$ cat src/rtl/kyber_pm_pkg.sv
// kyber_pm_pkg: shared constants, opcodes and FSM state type for the Kyber poly-mult sequencer
package kyber_pm_pkg;
  localparam int N = 256;
  localparam int W = 12;
  localparam logic [3:0] OP_LOAD_A_F = 4'd0;
  localparam logic [3:0] OP_LOAD_A_I = 4'd1;
  localparam logic [3:0] OP_LOAD_B_F = 4'd2;
  localparam logic [3:0] OP_LOAD_B_I = 4'd3;
  localparam logic [3:0] OP_FNTT_A = 4'd4;
  localparam logic [3:0] OP_FNTT_B = 4'd5;
  localparam logic [3:0] OP_PWM2 = 4'd6;
  localparam logic [3:0] OP_INTT_A = 4'd7;
  localparam logic [3:0] OP_INTT_B = 4'd8;
  localparam logic [3:0] OP_READ_A = 4'd9;
  localparam logic [3:0] OP_READ_B = 4'd10;
  typedef enum logic [2:0] {IDLE, LD_FILL, LD_STREAM, CMP_START, CMP_WAIT, RD_WAIT, RD_STREAM, GAP} state_t;
endpackage

$ cat src/rtl/kyber_ld_reorder.sv
// kyber_ld_reorder: two 4-word banks; writes land in natural order, reads swap the middle pair (0,2,1,3)
module kyber_ld_reorder
  import kyber_pm_pkg::*;
(
  input  logic         clk,
  input  logic         reset_n,
  input  logic         wr_en,
  input  logic         wr_bank,
  input  logic [1:0]   wr_slot,
  input  logic [W-1:0] wr_data,
  input  logic         rd_bank,
  input  logic [1:0]   rd_slot,
  output logic [W-1:0] rd_data
);
  logic [W-1:0] mem [8];
  always_ff @(posedge clk or negedge reset_n)
    if (!reset_n) for (int i = 0; i < 8; i++) mem[i] <= '0;
    else if (wr_en) mem[{wr_bank, wr_slot}] <= wr_data;
  assign rd_data = mem[{rd_bank, rd_slot[0], rd_slot[1]}];
endmodule

$ cat src/rtl/kyber_pm_sequencer.sv
// kyber_pm_sequencer: command FSM that streams coefficients into/out of the NTT core and sequences its operations
module kyber_pm_sequencer
  import kyber_pm_pkg::*;
#(
  parameter int TIMEOUT = 8191
) (
  input  logic         clk,
  input  logic         reset_n,
  input  logic         cmd_valid,
  output logic         cmd_ready,
  input  logic [3:0]   cmd_op,
  input  logic         s_valid,
  output logic         s_ready,
  input  logic [W-1:0] s_data,
  output logic         m_valid,
  output logic [7:0]   m_idx,
  output logic [W-1:0] m_data,
  output logic         busy,
  output logic [2:0]   err,
  input  logic         err_clr,
  output logic [3:0]   core_load,
  output logic [1:0]   core_read,
  output logic [2:0]   core_start,
  output logic         core_ab,
  output logic [W-1:0] core_din,
  input  logic [W-1:0] core_dout,
  input  logic         core_done
);
  localparam int CW = $clog2(TIMEOUT) > 8 ? $clog2(TIMEOUT) : 8;
  state_t state, nxt;
  logic [CW-1:0] cnt;
  logic [3:0] op;
  logic [2:0] err_set;
  logic in_win, wr_en, done_ok;
  logic [W-1:0] rd_data;
  // words for group g+1 are due during the first 63 groups of the stream
  assign in_win = state == LD_STREAM && cnt < CW'(N - 4);
  assign done_ok = cnt >= CW'(2) && core_done;
  always_comb begin
    nxt = state;
    err_set = '0;
    case (state)
      IDLE: if (cmd_valid) begin
        nxt = cmd_op <= OP_LOAD_B_I ? LD_FILL : cmd_op <= OP_INTT_B ? CMP_START : cmd_op <= OP_READ_B ? RD_WAIT : GAP;
        err_set[0] = cmd_op > OP_READ_B;
      end
      LD_FILL: if (cnt == CW'(4)) nxt = LD_STREAM;
      LD_STREAM: begin
        err_set[1] = in_win && !s_valid;
        if (cnt == CW'(N - 1)) nxt = GAP;
      end
      CMP_START: nxt = CMP_WAIT;
      CMP_WAIT: if (done_ok || cnt == CW'(TIMEOUT - 1)) begin
        nxt = GAP;
        err_set[2] = !done_ok;
      end
      RD_WAIT: if (cnt == CW'(2)) nxt = RD_STREAM;
      RD_STREAM: if (cnt == CW'(N - 1)) nxt = GAP;
      default: nxt = IDLE;
    endcase
  end
  always_ff @(posedge clk or negedge reset_n)
    if (!reset_n) begin
      state <= IDLE;
      cnt <= '0;
      op <= '0;
      err <= '0;
    end else begin
      state <= nxt;
      cnt <= nxt != state ? '0 : cnt + CW'(state == LD_FILL ? s_valid && s_ready : state != IDLE);
      if (state == IDLE && cmd_valid) op <= cmd_op;
      err <= (err_clr ? 3'b000 : err) | err_set;
    end
  assign cmd_ready = state == IDLE;
  assign busy = state != IDLE;
  assign s_ready = (state == LD_FILL && cnt < CW'(4)) || in_win;
  // a missing stream word is still written, as 0, so the bank stays in step
  assign wr_en = s_ready && (s_valid || state == LD_STREAM);
  kyber_ld_reorder u_reorder (
    .clk(clk),
    .reset_n(reset_n),
    .wr_en(wr_en),
    .wr_bank(state == LD_STREAM && !cnt[2]),
    .wr_slot(cnt[1:0]),
    .wr_data(s_valid ? s_data : '0),
    .rd_bank(cnt[2]),
    .rd_slot(cnt[1:0]),
    .rd_data(rd_data)
  );
  assign core_din = state == LD_STREAM ? rd_data : '0;
  assign core_load = state == LD_FILL && cnt == CW'(4) ? 4'b0001 << op[1:0] : 4'b0000;
  assign core_start = state != CMP_START ? 3'b000 : op == OP_PWM2 ? 3'b010 : op <= OP_FNTT_B ? 3'b001 : 3'b100;
  assign core_ab = state == CMP_START && (op == OP_FNTT_B || op == OP_INTT_B);
  assign core_read = state == RD_WAIT && cnt == '0 ? (op == OP_READ_B ? 2'b10 : 2'b01) : 2'b00;
  assign m_valid = state == RD_STREAM;
  assign m_idx = m_valid ? {cnt[0], cnt[7:1]} : 8'd0;
  assign m_data = m_valid ? core_dout : '0;
endmodule

$ cat config.mk
export PLATFORM = ihp-sg13g2
export DESIGN_NAME = kyber_pm_sequencer
export DESIGN_NICKNAME = d
export VERILOG_FILES = /design/src/rtl/kyber_pm_pkg.sv /design/src/rtl/kyber_ld_reorder.sv /design/src/rtl/kyber_pm_sequencer.sv
export SDC_FILE = /design/constraint.sdc
export NUM_CORES = 1
export LEC_CHECK = 0
export BUFFER_PORTS_ARGS = -buffer_cell sg13g2_buf_2
export CORE_UTILIZATION = 58
export DETAILED_ROUTE_END_ITERATION = 10
export PLACE_DENSITY = 0.82
export SETUP_SLACK_MARGIN = 0.5
export SKIP_CTS_REPAIR_TIMING = 1
export SYNTH_ARGS = -nofsm -noshare
export SYNTH_HDL_FRONTEND = slang
export SYNTH_SLANG_ARGS = --single-unit
$ cat constraint.sdc
create_clock -name clk -period 1.9 [get_ports clk]
set_input_delay 0.38 -clock clk [delete_from_list [all_inputs] [get_ports clk]]
set_output_delay 0.38 -clock clk [all_outputs]
set_load 0.05 [all_outputs]
# Word-level counts from Yosys, hierarchy flattened
# Cells that the tools add are included.
# Widths: inputs -> output; s select.
[classes] n_reduce_logical=23 order_cmp=11 add_sub_neg=1 muxes=33 n_eq_ne=16 n_shift=1 n_bitwise=3
[op_table] op="$bwmux 96" count=1
[op_table] op="$mux 12" count=6
[op_table] op="$bmux 12 s3" count=1
[op_table] op="$demux 12 s3" count=1
[op_table] op="$mux 3" count=11
[op_table] op="$pmux 3 s6" count=1
[op_table] op="$add 13x1->13" count=1
[op_table] op="$eq 13x13->1 const B" count=1
[op_table] op="$eq 13x2->1 const B" count=1
[op_table] op="$eq 13x3->1 const B" count=1
[op_table] op="$eq 13x8->1 const B" count=1
[op_table] op="$ge 13x2->1 const B" count=1
[op_table] op="$logic_not 13->1" count=1
[op_table] op="$lt 13x3->1 const B" count=1
[op_table] op="$lt 13x8->1 const B" count=1
[op_table] op="$mux 13" count=1
[op_table] op="$logic_and 1x1->1" count=12
[op_table] op="$eq 3x3->1 const B" count=3
[op_table] op="$eq 4x3->1 const B" count=2
[op_table] op="$eq 4x4->1 const B" count=2
[op_table] op="$ge 4x4->1 const B" count=2
[op_table] op="$le 4x4->1 const B" count=2
[op_table] op="$mux 8" count=1
[op_table] op="$not 3->4" count=2
[op_table] op="other kinds (18)" count=31
[totals] regBits=119 inputBits=34

# Depth between registers and ports, before layout
# Gate-level depths: netlist of the first run.
[depth] ltp_word=8 depth_mapped=11 depth_no_buf=7

# Hierarchy
# A second synthesis of the first run with hierarchy kept.
[hier_totals] cells_unflattened=501 hier_area_um2=11300.0
[by_module_without_submodules] module="kyber_ld_reorder" seq_area_each_um2=4702.9 area_each_um2=7979.7 instances=1 cells_per_inst=257
[by_module_without_submodules] module="kyber_pm_sequencer" seq_area_each_um2=1126.7 area_each_um2=3320.3 instances=1 cells_per_inst=244

# Worst setup path after synthesis of the first run
# OpenSTA, ideal clock, no wires.
[synth_path] kind="register to output" start="register cnt[10]" end="output core_load[0]" required_ns=1.520 t_arrival_ns=1.329 stages_incl_launch_ff=6 path_slack_ns=0.191 cell_sequence="dfrbpq_1 > nor4_2 > and2_1 > buf_4 > nand4_1 > nor3_1"
[synth_between] elab_chain_cells=3
[synth_rtl] element="from (decl)" line="kyber_pm_sequencer.sv:31" text="logic [CW-1:0] cnt;"
[synth_rtl] element="from (signal assigned)" line="kyber_pm_sequencer.sv:70" text="cnt <= nxt != state ? '0 : cnt + CW'(state == LD_FILL ? s_valid && s_ready : state != IDLE);"
[synth_rtl] element="$eq 13x3->1" line="kyber_pm_sequencer.sv:91" text="assign core_load = state == LD_FILL && cnt == CW'(4) ? 4'b0001 << op[1:0] : 4'b0000;"
[synth_rtl] element="$logic_and 1x1->1" line="kyber_pm_sequencer.sv:91"
[synth_rtl] element="$mux 4" line="kyber_pm_sequencer.sv:91"
[synth_rtl] element="to (decl)" line="kyber_pm_sequencer.sv:21" text="output logic [3:0] core_load,"
# Every way passes these cells.

# Worst setup path in the final report of the first run
[layout_path] start="register state[2]" end="output core_load[3]"
[layout_between] elab_chain_cells=3
[layout_rtl] element="from (decl)" line="kyber_pm_sequencer.sv:30" text="state_t state, nxt;"
[layout_rtl] element="from (signal assigned)" line="kyber_pm_sequencer.sv:69" text="state <= nxt;"
[layout_rtl] element="$eq 3x1->1" line="kyber_pm_sequencer.sv:91"
[layout_rtl] element="$logic_and 1x1->1" line="kyber_pm_sequencer.sv:91"
[layout_rtl] element="$mux 4" line="kyber_pm_sequencer.sv:91"
# Every way passes these cells.

==> results of run 1 <==
[synth_stat cells, types with 6 or more instances]
| master | instances | area share [%] |
|---|---|---|
| sg13g2_nor2_1 | 22 | 1.4 |
| sg13g2_buf_8 | 9 | 1.9 |
| sg13g2_xnor2_1 | 7 | 0.89 |
| sg13g2_nand3_1 | 7 | 0.56 |
| sg13g2_nand2b_1 | 18 | 1.4 |
| sg13g2_dfrbpq_1 | 119 | 51 |
| sg13g2_or2_1 | 9 | 0.72 |
| sg13g2_o21ai_1 | 108 | 8.6 |
| sg13g2_inv_1 | 12 | 0.57 |
| sg13g2_buf_16 | 6 | 2.4 |
| sg13g2_a21oi_1 | 22 | 1.8 |
| sg13g2_buf_4 | 6 | 0.77 |
| sg13g2_nor3_1 | 12 | 0.96 |
| sg13g2_buf_1 | 17 | 1.1 |
| sg13g2_nand2_1 | 141 | 9.0 |
| sg13g2_and2_1 | 28 | 2.2 |
| sg13g2_mux4_1 | 24 | 8.0 |
| sg13g2_buf_2 | 15 | 1.2 |
| sg13g2_nand4_1 | 7 | 0.67 |
[power by group through the flow]
stage	Sequential [W]	Clock, W	Combinational [W]
floorplan	0.00509	0	0.00218
global placement	0.00520	0	0.00253
detailed placement	0.00524	0	0.00262
CTS	0.00523	0.00350	0.00268
global route	0.00538	0.00366	0.00403
finish	0.00531	0.00355	0.00380
[kinds of logic after synthesis]
| kind of cell | share of synthesized area, % |
|---|---|
| AOI/OAI and AO/OA | 11.05 |
| xor gates and xnor gates | 1.533 |
| buffers and inverters | 7.888 |
| DFF | 51.30 |
| muxes | 8.367 |
| and+or+nand+nor | 19.86 |
[sequential cells by signal, indices dropped and copies added, names as in the netlist]
name / count
cnt: 13
op: 4
state: 3
u_reorder.mem: 96
err: 3
[cell type report]
type	count	area (um2)	area share, %
sequential	119	5855	37.05
multi-input combinational	444	4964	31.41
timing repair buffer	228	3362	21.27
clock buffer	49	1504	9.517
inverter	12	70.76	0.4477
clock inverter	9	48.99	0.3100
[metal layers]
metal	global-route usage [%]	vias up	wire, um
Metal1	-	2723	-
Metal2	26.01	2911	15450
Metal3	16.19	428	11660
Metal4	0.5307	4	2621
Metal5	0	-	15
[worst min-delay path, cell delays in order]
cell            delay [ps]
sg13g2_buf_2            80
sg13g2_nand2_1          50
sg13g2_o21ai_1          40
[per-stage QoR]
step | hold slack, ps | power, W | area [um2] | utilization (%) | TNS, ps
6_report | 220.7 | 0.01265 | 15810 | 83.15 | 0
5_1_grt | 198.0 | 0.01306 | 15810 | 83.15 | -174.8
4_1_cts | 192.6 | 0.01140 | 13580 | 71.45 | -995.4
3_5_place_dp | 276.0 | 0.007858 | 12030 | 63.28 | 0
3_3_place_gp | 270.9 | 0.007729 | 12030 | 63.28 | 0
2_1_floorplan | 261.8 | 0.007267 | 11540 | - | 0
[worst max-delay path by stage]
stage	endpoint	slack [ps]	cells past startpoint
2_1_floorplan	core_load[0]	330	5
3_3_place_gp	cnt[6]	320	9
3_5_place_dp	u_reorder.mem[47]	290	7
4_1_cts	core_din[10]	-140	6
5_1_grt	core_load[3]	-50	6
6_report	core_load[3]	30	6
==> insert_results.sql, run 1 <==
INSERT INTO impl_metrics (metric_group, metric, value, unit) VALUES
('floorplan', 'initial_core_util', '59.78', '%'),
('outcome', 'violations', 'max-fanout violations', ''),
('place', 'place_hpwl', '17050', 'um'),
('yosys', 'synth-warning-count', '1', ''),
('timing', 'slack_of_the_critical_path', '31.00', 'ps'),
('final_layout', 'areaGrowthSynthToFinish', '39.09', '%'),
('floorplan', 'die_width', '175.0', 'um'),
('final_layout', 'final_layout_size_suffix_gt1_share', '33.57', '%'),
('timing', 'grt_setup_unrepaired', 'yes', ''),
('timing', 'max_slew_margin', '87.82', '%'),
('yosys', 'yosys.cell_types.count', '34', ''),
('timing', 'timing.final.crit_period', '1869', 'ps'),
('critical_path', 'launching_instance_or_port_of_the_critical_path', 'state[2]', ''),
('timing', 'drv_fanout', '1', ''),
('hold_path', 'whs_path_depth', '3', ''),
('pwr', 'power.switching_fraction', '26.96', '%'),
('hold_path', 'worst_hold_path_type', 'in2reg', ''),
('timing', 'clock_skew', '4.800', 'ps'),
('floorplan', 'die_area', '30610', 'um2'),
('clock_tree', 'path_clk_slew', '20', 'ps'),
('grt', 'antenna_violations_before_repair', '0', ''),
('critical_path', 'worstPathCellList', 'nor2_1, buf_2, nand4_1, buf_2, nor3_2, buf_8', ''),
('timing', 'achievable-frequency', '0.5350', 'GHz'),
('critical_path', 'r2r_cells', '9', ''),
('final_layout', 'final_net_count', '888', ''),
('timing', 'final_hold_viol_count', '0', ''),
('route', 'ant_nets', '0', ''),
('clock_tree', 'clk_path_buf_depth', '3', ''),
('place', 'place_inst', '739', ''),
('yosys', 'syn-mean-instance-area', '18.09', 'um2'),
('yosys', 'netlist_area', '11360', 'um2'),
('critical_path', 'worst_path_dominant_cell_family', 'buffers and inverters', ''),
('critical_path', 'reg2reg_from', 'cnt[5]', ''),
('critical_path', 'worstSetupStartpointType', 'flip-flop', ''),
('floorplan', 'placement_rows', '36', ''),
('clock_tree', 'tritoncts_num_sinks', '119', ''),
('final_layout', 'most_frequent_standard_cell_in_the_layout_excluding_fill_and_tap_cells', 'sg13g2_nand2_1', ''),
('route', 'detail_route.vias_per_cell', '7.045', ''),
('pwr', 'power.share.sequential', '42.0', '%'),
('clock_tree', 'cts-root-buf', 'sg13g2_buf_8', ''),
('clock_tree', 'htreeDepth', '5', ''),
('critical_path', 'cp-end-kind', 'output pin', ''),
('floorplan', 'floorplan.die.height', '175.0', 'um'),
('critical_path', 'worst_path_max_delay_cell', 'sg13g2_dfrbpq_2', ''),
('route', 'vias', '6066', ''),
('route', 'drt_iter0_drc', '494', ''),
('yosys', 'mappedNetlistNets', '662', ''),
('critical_path', 'critical_path_arrival', '1490', 'ps'),
('final_layout', 'diodes', '0', ''),
('place', 'placement.io_buffers', '82', ''),
('final_layout', 'layout_common_cells', 'sg13g2_nand2_1 (119), sg13g2_o21ai_1 (108), sg13g2_dfrbpq_1 (105)', ''),
('grt', 'grt_first_pass_wirelength', '36850', 'um'),
('route', 'avgRoutedWirePerCell', '34.55', 'um'),
('hold_path', 'min_to', 'op[2]', ''),
('critical_path', 'timing.reg2reg.setup_slack', '70', 'ps'),
('floorplan', 'area_inside_the_core_boundary', '19010', 'um2'),
('timing', 'maxSlewViolCount', '0', ''),
('pwr', 'netSwitchingPower', '0.003411', 'W'),
('floorplan', 'ioPinCount', '83', ''),
('clock_tree', 'cts_tree', 'done', ''),
('floorplan', 'floorplan.tapcells', '0', ''),
('grt', 'grt.total_usage', '10.39', '%'),
('outcome', 'outcome', 'finished, violations left', ''),
('route', 'detail_route.drc_violations', '0', ''),
('clock_tree', 'tritoncts.num_buffers', '49', ''),
('critical_path', 'worstPathMaxFanout', '8', ''),
('route', 'detail_route.first_pass.iterations', '5', ''),
('pwr', 'comb_power_share', '30.0', '%'),
('yosys', 'leading_register_cell_type_out_of_synthesis', 'sg13g2_dfrbpq_1', ''),
('place', 'place_worst_setup_slack', '287.5', 'ps'),
('grt', 'grt_overflow_total', '0', '');
Power figures use the tool's default switching activity.
==> run 2: changes to the inputs <==
ABC_AREA = 1   (was default)
CTS_BUF_LIST = sg13g2_buf_8 sg13g2_buf_16   (was default)
==> run 2 against run 1 <==
Compared with the run above: the flow still finishes with violations (max-fanout violations); clock-buffer cell count is the same; synthesized cell count grew 13%; power shrank 44%; largest power group is now clock; critical path type unchanged; fmax shrank 1.1%; register-to-register slack is essentially flat; hold slack gained 13 ps; critical endpoint is now core_load[1]; utilization grew 5.1 points.
==> insert_results.sql, run 2 <==
INSERT INTO impl_metrics (metric_group, metric, value, unit) VALUES
('floorplan', 'floorplan.tapcells', '0', ''),
('clock_tree', 'cts-root-buf', 'sg13g2_buf_8', ''),
('timing', 'timing.final.crit_period', '1890', 'ps'),
('yosys', 'netlist_area', '10920', 'um2'),
('timing', 'max_slew_margin', '86.96', '%'),
('critical_path', 'worst_path_dominant_cell_family', 'simple AND/OR/NAND/NOR gates', ''),
('place', 'placement.io_buffers', '82', ''),
('final_layout', 'final_layout_size_suffix_gt1_share', '34.09', '%'),
('route', 'detail_route.vias_per_cell', '7.094', ''),
('timing', 'drv_fanout', '1', ''),
('hold_path', 'whs_path_depth', '3', ''),
('timing', 'final_min_period_over_clock_period', '99.47', '%'),
('hold_path', 'worst_hold_startpoint', 'cmd_op[0]', ''),
('pwr', 'static-leakage-power', '330.5', 'nW'),
('yosys', 'synth_simple_gate_area_share', '26.40', '%'),
('yosys', 'main_combinational_cell_family_by_area_after_synthesis', 'simple AND/OR/NAND/NOR gates', ''),
('final_layout', 'core_util_final', '88.26', '%'),
('critical_path', 'cp-end-kind', 'output pin', ''),
('floorplan', 'die_area', '29660', 'um2'),
('clock_tree', 'path_clk_slew', '20', 'ps'),
('grt', 'antenna_violations_before_repair', '0', ''),
('critical_path', 'setup.worst_path.class', 'reg2out', ''),
('timing', 'final_hold_viol_count', '0', ''),
('yosys', 'yosys.cell_types.count', '29', ''),
('critical_path', 'worst_path_max_delay_cell', 'sg13g2_nand2b_2', ''),
('grt', 'first_global_vias', '5616', ''),
('timing', 'achievable-frequency', '0.5291', 'GHz'),
('grt', 'grt.total_usage', '11.08', '%'),
('timing', 'clock_skew', '13.36', 'ps'),
('pwr', 'comb_power_share', '2.2', '%'),
('yosys', 'synth-seq-cells', '119', ''),
('yosys', 'synth_commonest_cells', 'sg13g2_nand2_1 (141), sg13g2_dfrbpq_1 (119), sg13g2_o21ai_1 (102)', ''),
('critical_path', 'worstPathCellList', 'nor2_1, nand2_1, nor2_2, nand3_1, nand2b_2, nor3_2, buf_8', ''),
('critical_path', 'max_stage_delay', '230', 'ps'),
('floorplan', 'initial_core_util', '60.34', '%'),
('yosys', 'leading_register_cell_type_out_of_synthesis', 'sg13g2_dfrbpq_1', ''),
('pwr', 'worst_ir_drop_vdd', '10.72', 'mV'),
('floorplan', 'area_inside_the_core_boundary', '18100', 'um2'),
('final_layout', 'diodes', '0', ''),
('outcome', 'violations', 'max-fanout violations', ''),
('outcome', 'outcome', 'finished, violations left', ''),
('timing', 'setup-violations-final', '0', ''),
('yosys', 'mappedNetlistNets', '742', ''),
('floorplan', 'die_width', '172.2', 'um'),
('floorplan', 'floorplan.die.height', '172.2', 'um'),
('hold_path', 'worst_hold_path_type', 'in2reg', ''),
('timing', 'tightestPinTransition', '327.0', 'ps'),
('clock_tree', 'cts_tree', 'done', ''),
('route', 'ant_nets', '0', ''),
('route', 'avgRoutedWirePerCell', '34.44', 'um'),
('route', 'metal4WireLength', '4714', 'um'),
('job', 'timing.max_cap.violations', '0', ''),
('yosys', 'synthTopCellsByArea', 'sg13g2_dfrbpq_1 (53%), sg13g2_nand2_1 (9.4%), sg13g2_o21ai_1 (8.5%), sg13g2_nand2b_1 (4.2%), sg13g2_nand3_1 (3.7%)', ''),
('timing', 'setup_tns', '0', 'ps'),
('place', 'gp_congestion', '0.5384', ''),
('yosys', 'ys_seq_area_share', '53.39', '%'),
('final_layout', 'largest_register', 'u_reorder.mem', ''),
('grt', 'grt_start_max_net_pins', '17', ''),
('clock_tree', 'htreeDepth', '5', ''),
('yosys', 'synth-warning-count', '1', ''),
('route', 'route.layer.metal2.wl', '15960', 'um'),
('route', 'detail_route.first_pass.iterations', '8', ''),
('yosys', 'netlist_instances', '708', ''),
('yosys', 'synthMuxAreaShare', '0', '%'),
('yosys', 'synth_top_area_share', '53.39', '%'),
('clock_tree', 'tritoncts.num_buffers', '49', ''),
('clock_tree', 'clk-insertion-delay-late', '370', 'ps'),
('timing', 'maxSlewViolCount', '0', ''),
('final_layout', 'most_frequent_standard_cell_in_the_layout_excluding_fill_and_tap_cells', 'sg13g2_nand2_1', ''),
('route', 'vias', '6910', ''),
('pwr', 'netSwitchingPower', '0.001186', 'W'),
('yosys', 'post_synth_xor_area_fraction', '0.1329', '%'),
('grt', 'grt_first_pass_wirelength', '38030', 'um'),
('clock_tree', 'tritoncts_num_sinks', '119', ''),
('pwr', 'p_total', '0.007117', 'W'),
('final_layout', 'layout_common_cells', 'sg13g2_nand2_1 (122), sg13g2_buf_8 (111), sg13g2_dfrbpq_1 (108)', ''),
('hold_path', 'min_to', 'op[0]', ''),
('critical_path', 'regToRegEndpoint', 'cnt[11]', ''),
('pwr', 'power.switching_fraction', '16.67', '%'),
('final_layout', 'areaGrowthSynthToFinish', '46.27', '%'),
('final_layout', 'final_net_count', '1001', ''),
('critical_path', 'worstSetupStartpointType', 'flip-flop', ''),
('timing', 'grt_setup_unrepaired', 'yes', ''),
('yosys', 'syn-mean-instance-area', '15.42', 'um2'),
('final_layout', 'finalNonFillerCells', '974', ''),
('route', 'detail_route.drc_violations', '0', ''),
('pwr', 'power.share.sequential', '47.4', '%'),
('clock_tree', 'clk_path_buf_depth', '3', ''),
('grt', 'grt_overflow_total', '0', ''),
('route', 'drt_iter0_drc', '781', ''),
('critical_path', 'timing.reg2reg.setup_slack', '70', 'ps'),
('pwr', 'pwr_density_cell', '445.5', 'nW/um2'),
('critical_path', 'r2r_cells', '16', ''),
('pwr', 'clock_power_share', '50.4', '%'),
('yosys', 'synth.most_common_cell', 'sg13g2_nand2_1', ''),
('critical_path', 'crit_buf_inv', '1', ''),
('critical_path', 'reg2reg_from', 'cnt[7]', ''),
('place', 'place_inst', '818', ''),
('floorplan', 'placement_rows', '35', ''),
('critical_path', 'worstPathMaxFanout', '5', ''),
('critical_path', 'critical_path_arrival', '1510', 'ps'),
('route', 'wl_metal3', '12820', 'um'),
('final_layout', 'largest_reg_flops', '96', ''),
('yosys', 'post-synth-top-area-cell', 'sg13g2_dfrbpq_1', ''),
('route', 'wirelength', '33540', 'um'),
('floorplan', 'ioPinCount', '83', ''),
('final_layout', 'biggestRegsByFlops', 'u_reorder.mem x96, cnt x13, op x4', ''),
('yosys', 'synth-compound-area-share', '14.16', '%'),
('place', 'place_hpwl', '17490', 'um'),
('timing', 'holdWs', '233.6', 'ps'),
('critical_path', 'worst_ep_required_time', '1520', 'ps'),
('pwr', 'internal-power', '0.005930', 'W');
## run 2: cells by family (layout without fill, tap and decap cells)
| kind of cell | count (synthesis) | in the layout |
|---|---|---|
| AOI/OAI and AO/OA | 165 | 165 |
| buffers and inverters | 81 | 347 |
| DFF | 119 | 119 |
| and+or+nand+nor | 342 | 342 |
| xor gates and xnor gates | 1 | 1 |
## run 2: worst max-delay path by stage
stage / slack, ps / depth (start not counted) / to / start
after global routing: -140 / 7 / core_load[0] / cnt[7]
after global placement: 180 / 12 / cnt[7] / state[0]
after floorplan: 330 / 6 / core_load[0] / cnt[0]
final: 10 / 7 / core_load[1] / cnt[7]
after detailed placement: 90 / 9 / u_reorder.mem[31] / state[0]
after CTS: -190 / 8 / core_din[1] / state[0]
## run 2: area by class of cell
| type | instances | area (um2) |
|---|---|---|
| inverters | 29 | 208.7 |
| repair buffers | 260 | 3596 |
| flip-flops and latches | 119 | 5850 |
| multi-input cells | 508 | 4766 |
| clock inverters | 9 | 48.99 |
| clock buffers | 49 | 1504 |
| fillers | 448 | 2125 |
## run 2: tightest hold or removal path, cell delays in order
cell	delay, ps
sg13g2_buf_2	70
sg13g2_nor2_1	50
sg13g2_a21oi_1	40
## run 2: metrics by stage
stage	cell area [um2]	setup WS (ps)
3_3_place_gp	11930	183.1
6_report	15970	10.04
4_1_cts	13480	-194.5
2_1_floorplan	11090	326.4
5_1_grt	15970	-143.6
3_5_place_dp	11930	94.46
## run 2: routing by layer
layer,GRT usage (%),part of all wire (%)
Metal3,16.82,38
Metal2,28.57,48
Metal4,0.1687,14
Metal5,0,0.16
## run 2: power by group through the flow
stage | clock network [W] | logic (W) | registers, W
6_report | 0.00359 | 0.000160 | 0.00337
5_1_grt | 0.00371 | 0.000169 | 0.00337
4_1_cts | 0.00350 | 0.000141 | 0.00337
3_5_place_dp | 0 | 0.000140 | 0.00339
3_3_place_gp | 0 | 0.000136 | 0.00339
2_1_floorplan | 0 | 0.0000524 | 0.00340
==> run 3: changes to the inputs <==
CORE_UTILIZATION = 62   (was 58)
PLACE_DENSITY = 0.87   (was 0.82)
clock period = 2.45 ns   (was 1.9 ns; I/O delays follow)
==> run 3 against run 2 <==
Compared with the run above: the run still ends with max-fanout violations unresolved; setup slack better by 510 ps; register-to-register slack better by 530 ps; clock power down 24%; critical path depth unchanged; non-clock buffer count down 89; utilization down 7.5 points; final area down 14%; hold slack better by 57 ps; via count down 14%; cell count down 9.1%; die area down 5.2%.
==> insert_results.sql, run 3 (same netlist as run 2, synthesis figures left out) <==
INSERT INTO impl_metrics (metric_group, metric, value, unit) VALUES
('outcome', 'outcome', 'finished, violations left', ''),
('outcome', 'violations', 'max-fanout violations', ''),
('final_layout', 'layout.area.seq', '5848', 'um2'),
('floorplan', 'die_width', '167.7', 'um'),
('timing', 'final_min_period_over_clock_period', '78.77', '%'),
('clock_tree', 'path_clk_slew', '30', 'ps'),
('route', 'route.layer.metal2.wl', '13130', 'um'),
('final_layout', 'most_frequent_standard_cell_in_the_layout_excluding_fill_and_tap_cells', 'sg13g2_nand2_1', ''),
('timing', 'timing.final.crit_period', '1930', 'ps'),
('grt', 'antenna_violations_before_repair', '0', ''),
('clock_tree', 'tritoncts.num_buffers', '49', ''),
('final_layout', 'largest_register', 'u_reorder.mem', ''),
('place', 'place_hpwl', '17670', 'um'),
('timing', 'maxSlewViolCount', '0', ''),
('critical_path', 'worst_path_max_delay_cell', 'sg13g2_dfrbpq_1', ''),
('final_layout', 'diodes', '0', ''),
('route', 'detail_route.first_pass.iterations', '5', ''),
('route', 'metal4WireLength', '2058', 'um'),
('critical_path', 'max_stage_delay', '270', 'ps'),
('critical_path', 'path_depth', '7', ''),
('timing', 'final_hold_viol_count', '0', ''),
('job', 'timing.max_cap.violations', '0', ''),
('route', 'vias', '5934', ''),
('pwr', 'pwr_density_cell', '398.1', 'nW/um2'),
('floorplan', 'die_area', '28130', 'um2'),
('place', 'placement.io_buffers', '82', ''),
('clock_tree', 'htreeDepth', '5', ''),
('final_layout', 'final_layout_size_suffix_gt1_share', '22.94', '%'),
('timing', 'setup-violations-final', '0', ''),
('clock_tree', 'tritoncts_num_sinks', '119', ''),
('timing', 'drv_fanout', '1', ''),
('critical_path', 'critical_path_arrival', '1440', 'ps'),
('critical_path', 'worstPathCellList', 'nor2_2, buf_2, buf_1, a22oi_1, a21oi_1, or2_1, buf_8', ''),
('critical_path', 'cp-endpoint', 'core_din[6]', ''),
('route', 'detail_route.vias_per_cell', '6.705', ''),
('route', 'ant_nets', '0', ''),
('timing', 'grt_setup_unrepaired', 'yes', ''),
('hold_path', 'worst_hold_path_type', 'reg2reg', ''),
('floorplan', 'ioPinCount', '83', ''),
('route', 'wl_metal3', '10420', 'um'),
('route', 'detail_route.drc_violations', '0', ''),
('timing', 'setup_tns', '0', 'ps'),
('floorplan', 'placement_rows', '34', ''),
('clock_tree', 'clk-insertion-delay-late', '370', 'ps'),
('floorplan', 'floorplan.die.height', '167.7', 'um'),
('final_layout', 'multi_input_comb_area', '4529', 'um2'),
('route', 'highest-signal-layer', 'Metal5', ''),
('route', 'avgRoutedWirePerCell', '28.97', 'um'),
('floorplan', 'initial_core_util', '64.37', '%'),
('grt', 'first_global_vias', '5496', ''),
('timing', 'tightestPinTransition', '465.1', 'ps'),
('critical_path', 'launching_instance_or_port_of_the_critical_path', 'cnt[0]', ''),
('critical_path', 'worstSetupStartpointType', 'flip-flop', ''),
('critical_path', 'timing.reg2reg.setup_slack', '600', 'ps'),
('final_layout', 'layout_common_cells', 'sg13g2_nand2_1 (137), sg13g2_dfrbpq_1 (109), sg13g2_o21ai_1 (102)', ''),
('final_layout', 'final_net_count', '912', ''),
('critical_path', 'worst_path_dominant_cell_family', 'buffers and inverters', ''),
('route', 'drt_iter0_drc', '569', ''),
('timing', 'achievable-frequency', '0.5181', 'GHz'),
('final_layout', 'core_util_final', '80.76', '%'),
('floorplan', 'area_inside_the_core_boundary', '16960', 'um2'),
('route', 'wirelength', '25640', 'um'),
('grt', 'grt_first_pass_wirelength', '38010', 'um'),
('final_layout', 'areaGrowthSynthToFinish', '25.45', '%'),
('clock_tree', 'cts_tree', 'done', ''),
('timing', 'clock_skew', '9.792', 'ps'),
('final_layout', 'largest_reg_flops', '96', ''),
('place', 'gp_congestion', '0.5589', ''),
('final_layout', 'biggestRegsByFlops', 'u_reorder.mem x96, cnt x13, op x4', ''),
('critical_path', 'regToRegEndpoint', 'u_reorder.mem[5]', ''),
('critical_path', 'setup.worst_path.class', 'reg2out', ''),
('final_layout', 'n_fill_cell', '612', ''),
('critical_path', 'reg2reg_from', 'state[0]', ''),
('grt', 'grt.total_usage', '11.83', '%'),
('timing', 'max_slew_margin', '81.45', '%'),
('critical_path', 'cp-end-kind', 'output pin', ''),
('critical_path', 'worstPathMaxFanout', '8', ''),
('pwr', 'static-leakage-power', '325.1', 'nW'),
('grt', 'grt_start_max_net_pins', '17', ''),
('critical_path', 'worst_ep_required_time', '1960', 'ps'),
('clock_tree', 'cts-root-buf', 'sg13g2_buf_8', ''),
('floorplan', 'floorplan.tapcells', '0', ''),
('grt', 'grt_overflow_total', '0', ''),
('critical_path', 'r2r_cells', '12', ''),
('pwr', 'worst_ir_drop_vdd', '10.26', 'mV'),
('critical_path', 'crit_buf_inv', '3', ''),
('clock_tree', 'clk_path_buf_depth', '3', '');
## run 3: routing by layer
metal / vias to the layer above / GRT usage (%)
Metal1: 2798 / -
Metal2: 2792 / 32.12
Metal3: 342 / 16.86
Metal4: 2 / 0.1944
Metal5: - / 0
## run 3: metrics by stage
step	setup WS, ps	hold WS [ps]	cells	area (um2)	total power, W
2_1_floorplan	635.6	265.5	708	10920	0.002671
3_3_place_gp	623.4	275.9	810	11710	0.002733
3_5_place_dp	584.2	279.0	810	11710	0.002735
4_1_cts	159.9	288.2	868	13260	0.005438
5_1_grt	444.5	298.9	885	13700	0.005570
6_report	520.0	291.0	885	13700	0.005454
## run 3: worst min path at each step
stage                      start                end  slack (ps)  cells after the start
2_1_floorplan   u_reorder.mem[0]   u_reorder.mem[0]         270                      2
3_3_place_gp   u_reorder.mem[70]  u_reorder.mem[70]         280                      2
3_5_place_dp   u_reorder.mem[52]  u_reorder.mem[52]         280                      2
4_1_cts         u_reorder.mem[2]   u_reorder.mem[2]         290                      2
5_1_grt        u_reorder.mem[68]  u_reorder.mem[68]         300                      2
6_report       u_reorder.mem[22]  u_reorder.mem[22]         290                      2
## run 3: worst min-delay path, delay by kind of cell, from the launching register on
kind	cells	cell delay [ps]
AND/OR/NAND/NOR	1	40
AO/OA/AOI/OAI	1	40
flip-flops	1	180
## run 3: report_power, final
group,internal (W),switching (W)
logic,0.0000296,0.0000760
clock network,0.00194,0.000792
registers,0.00261,0.0000000000000000000117
total,0.00459,0.000868
## run 3: final cells by class
class                           instances  share of cell area, %
Clock buffer                           49                  10.98
Clock inverter                          9                 0.3576
Inverter                               29                  1.285
Multi-Input combinational cell        508                  33.06
Sequential cell                       119                  42.68
Timing Repair Buffer                  171                  11.64
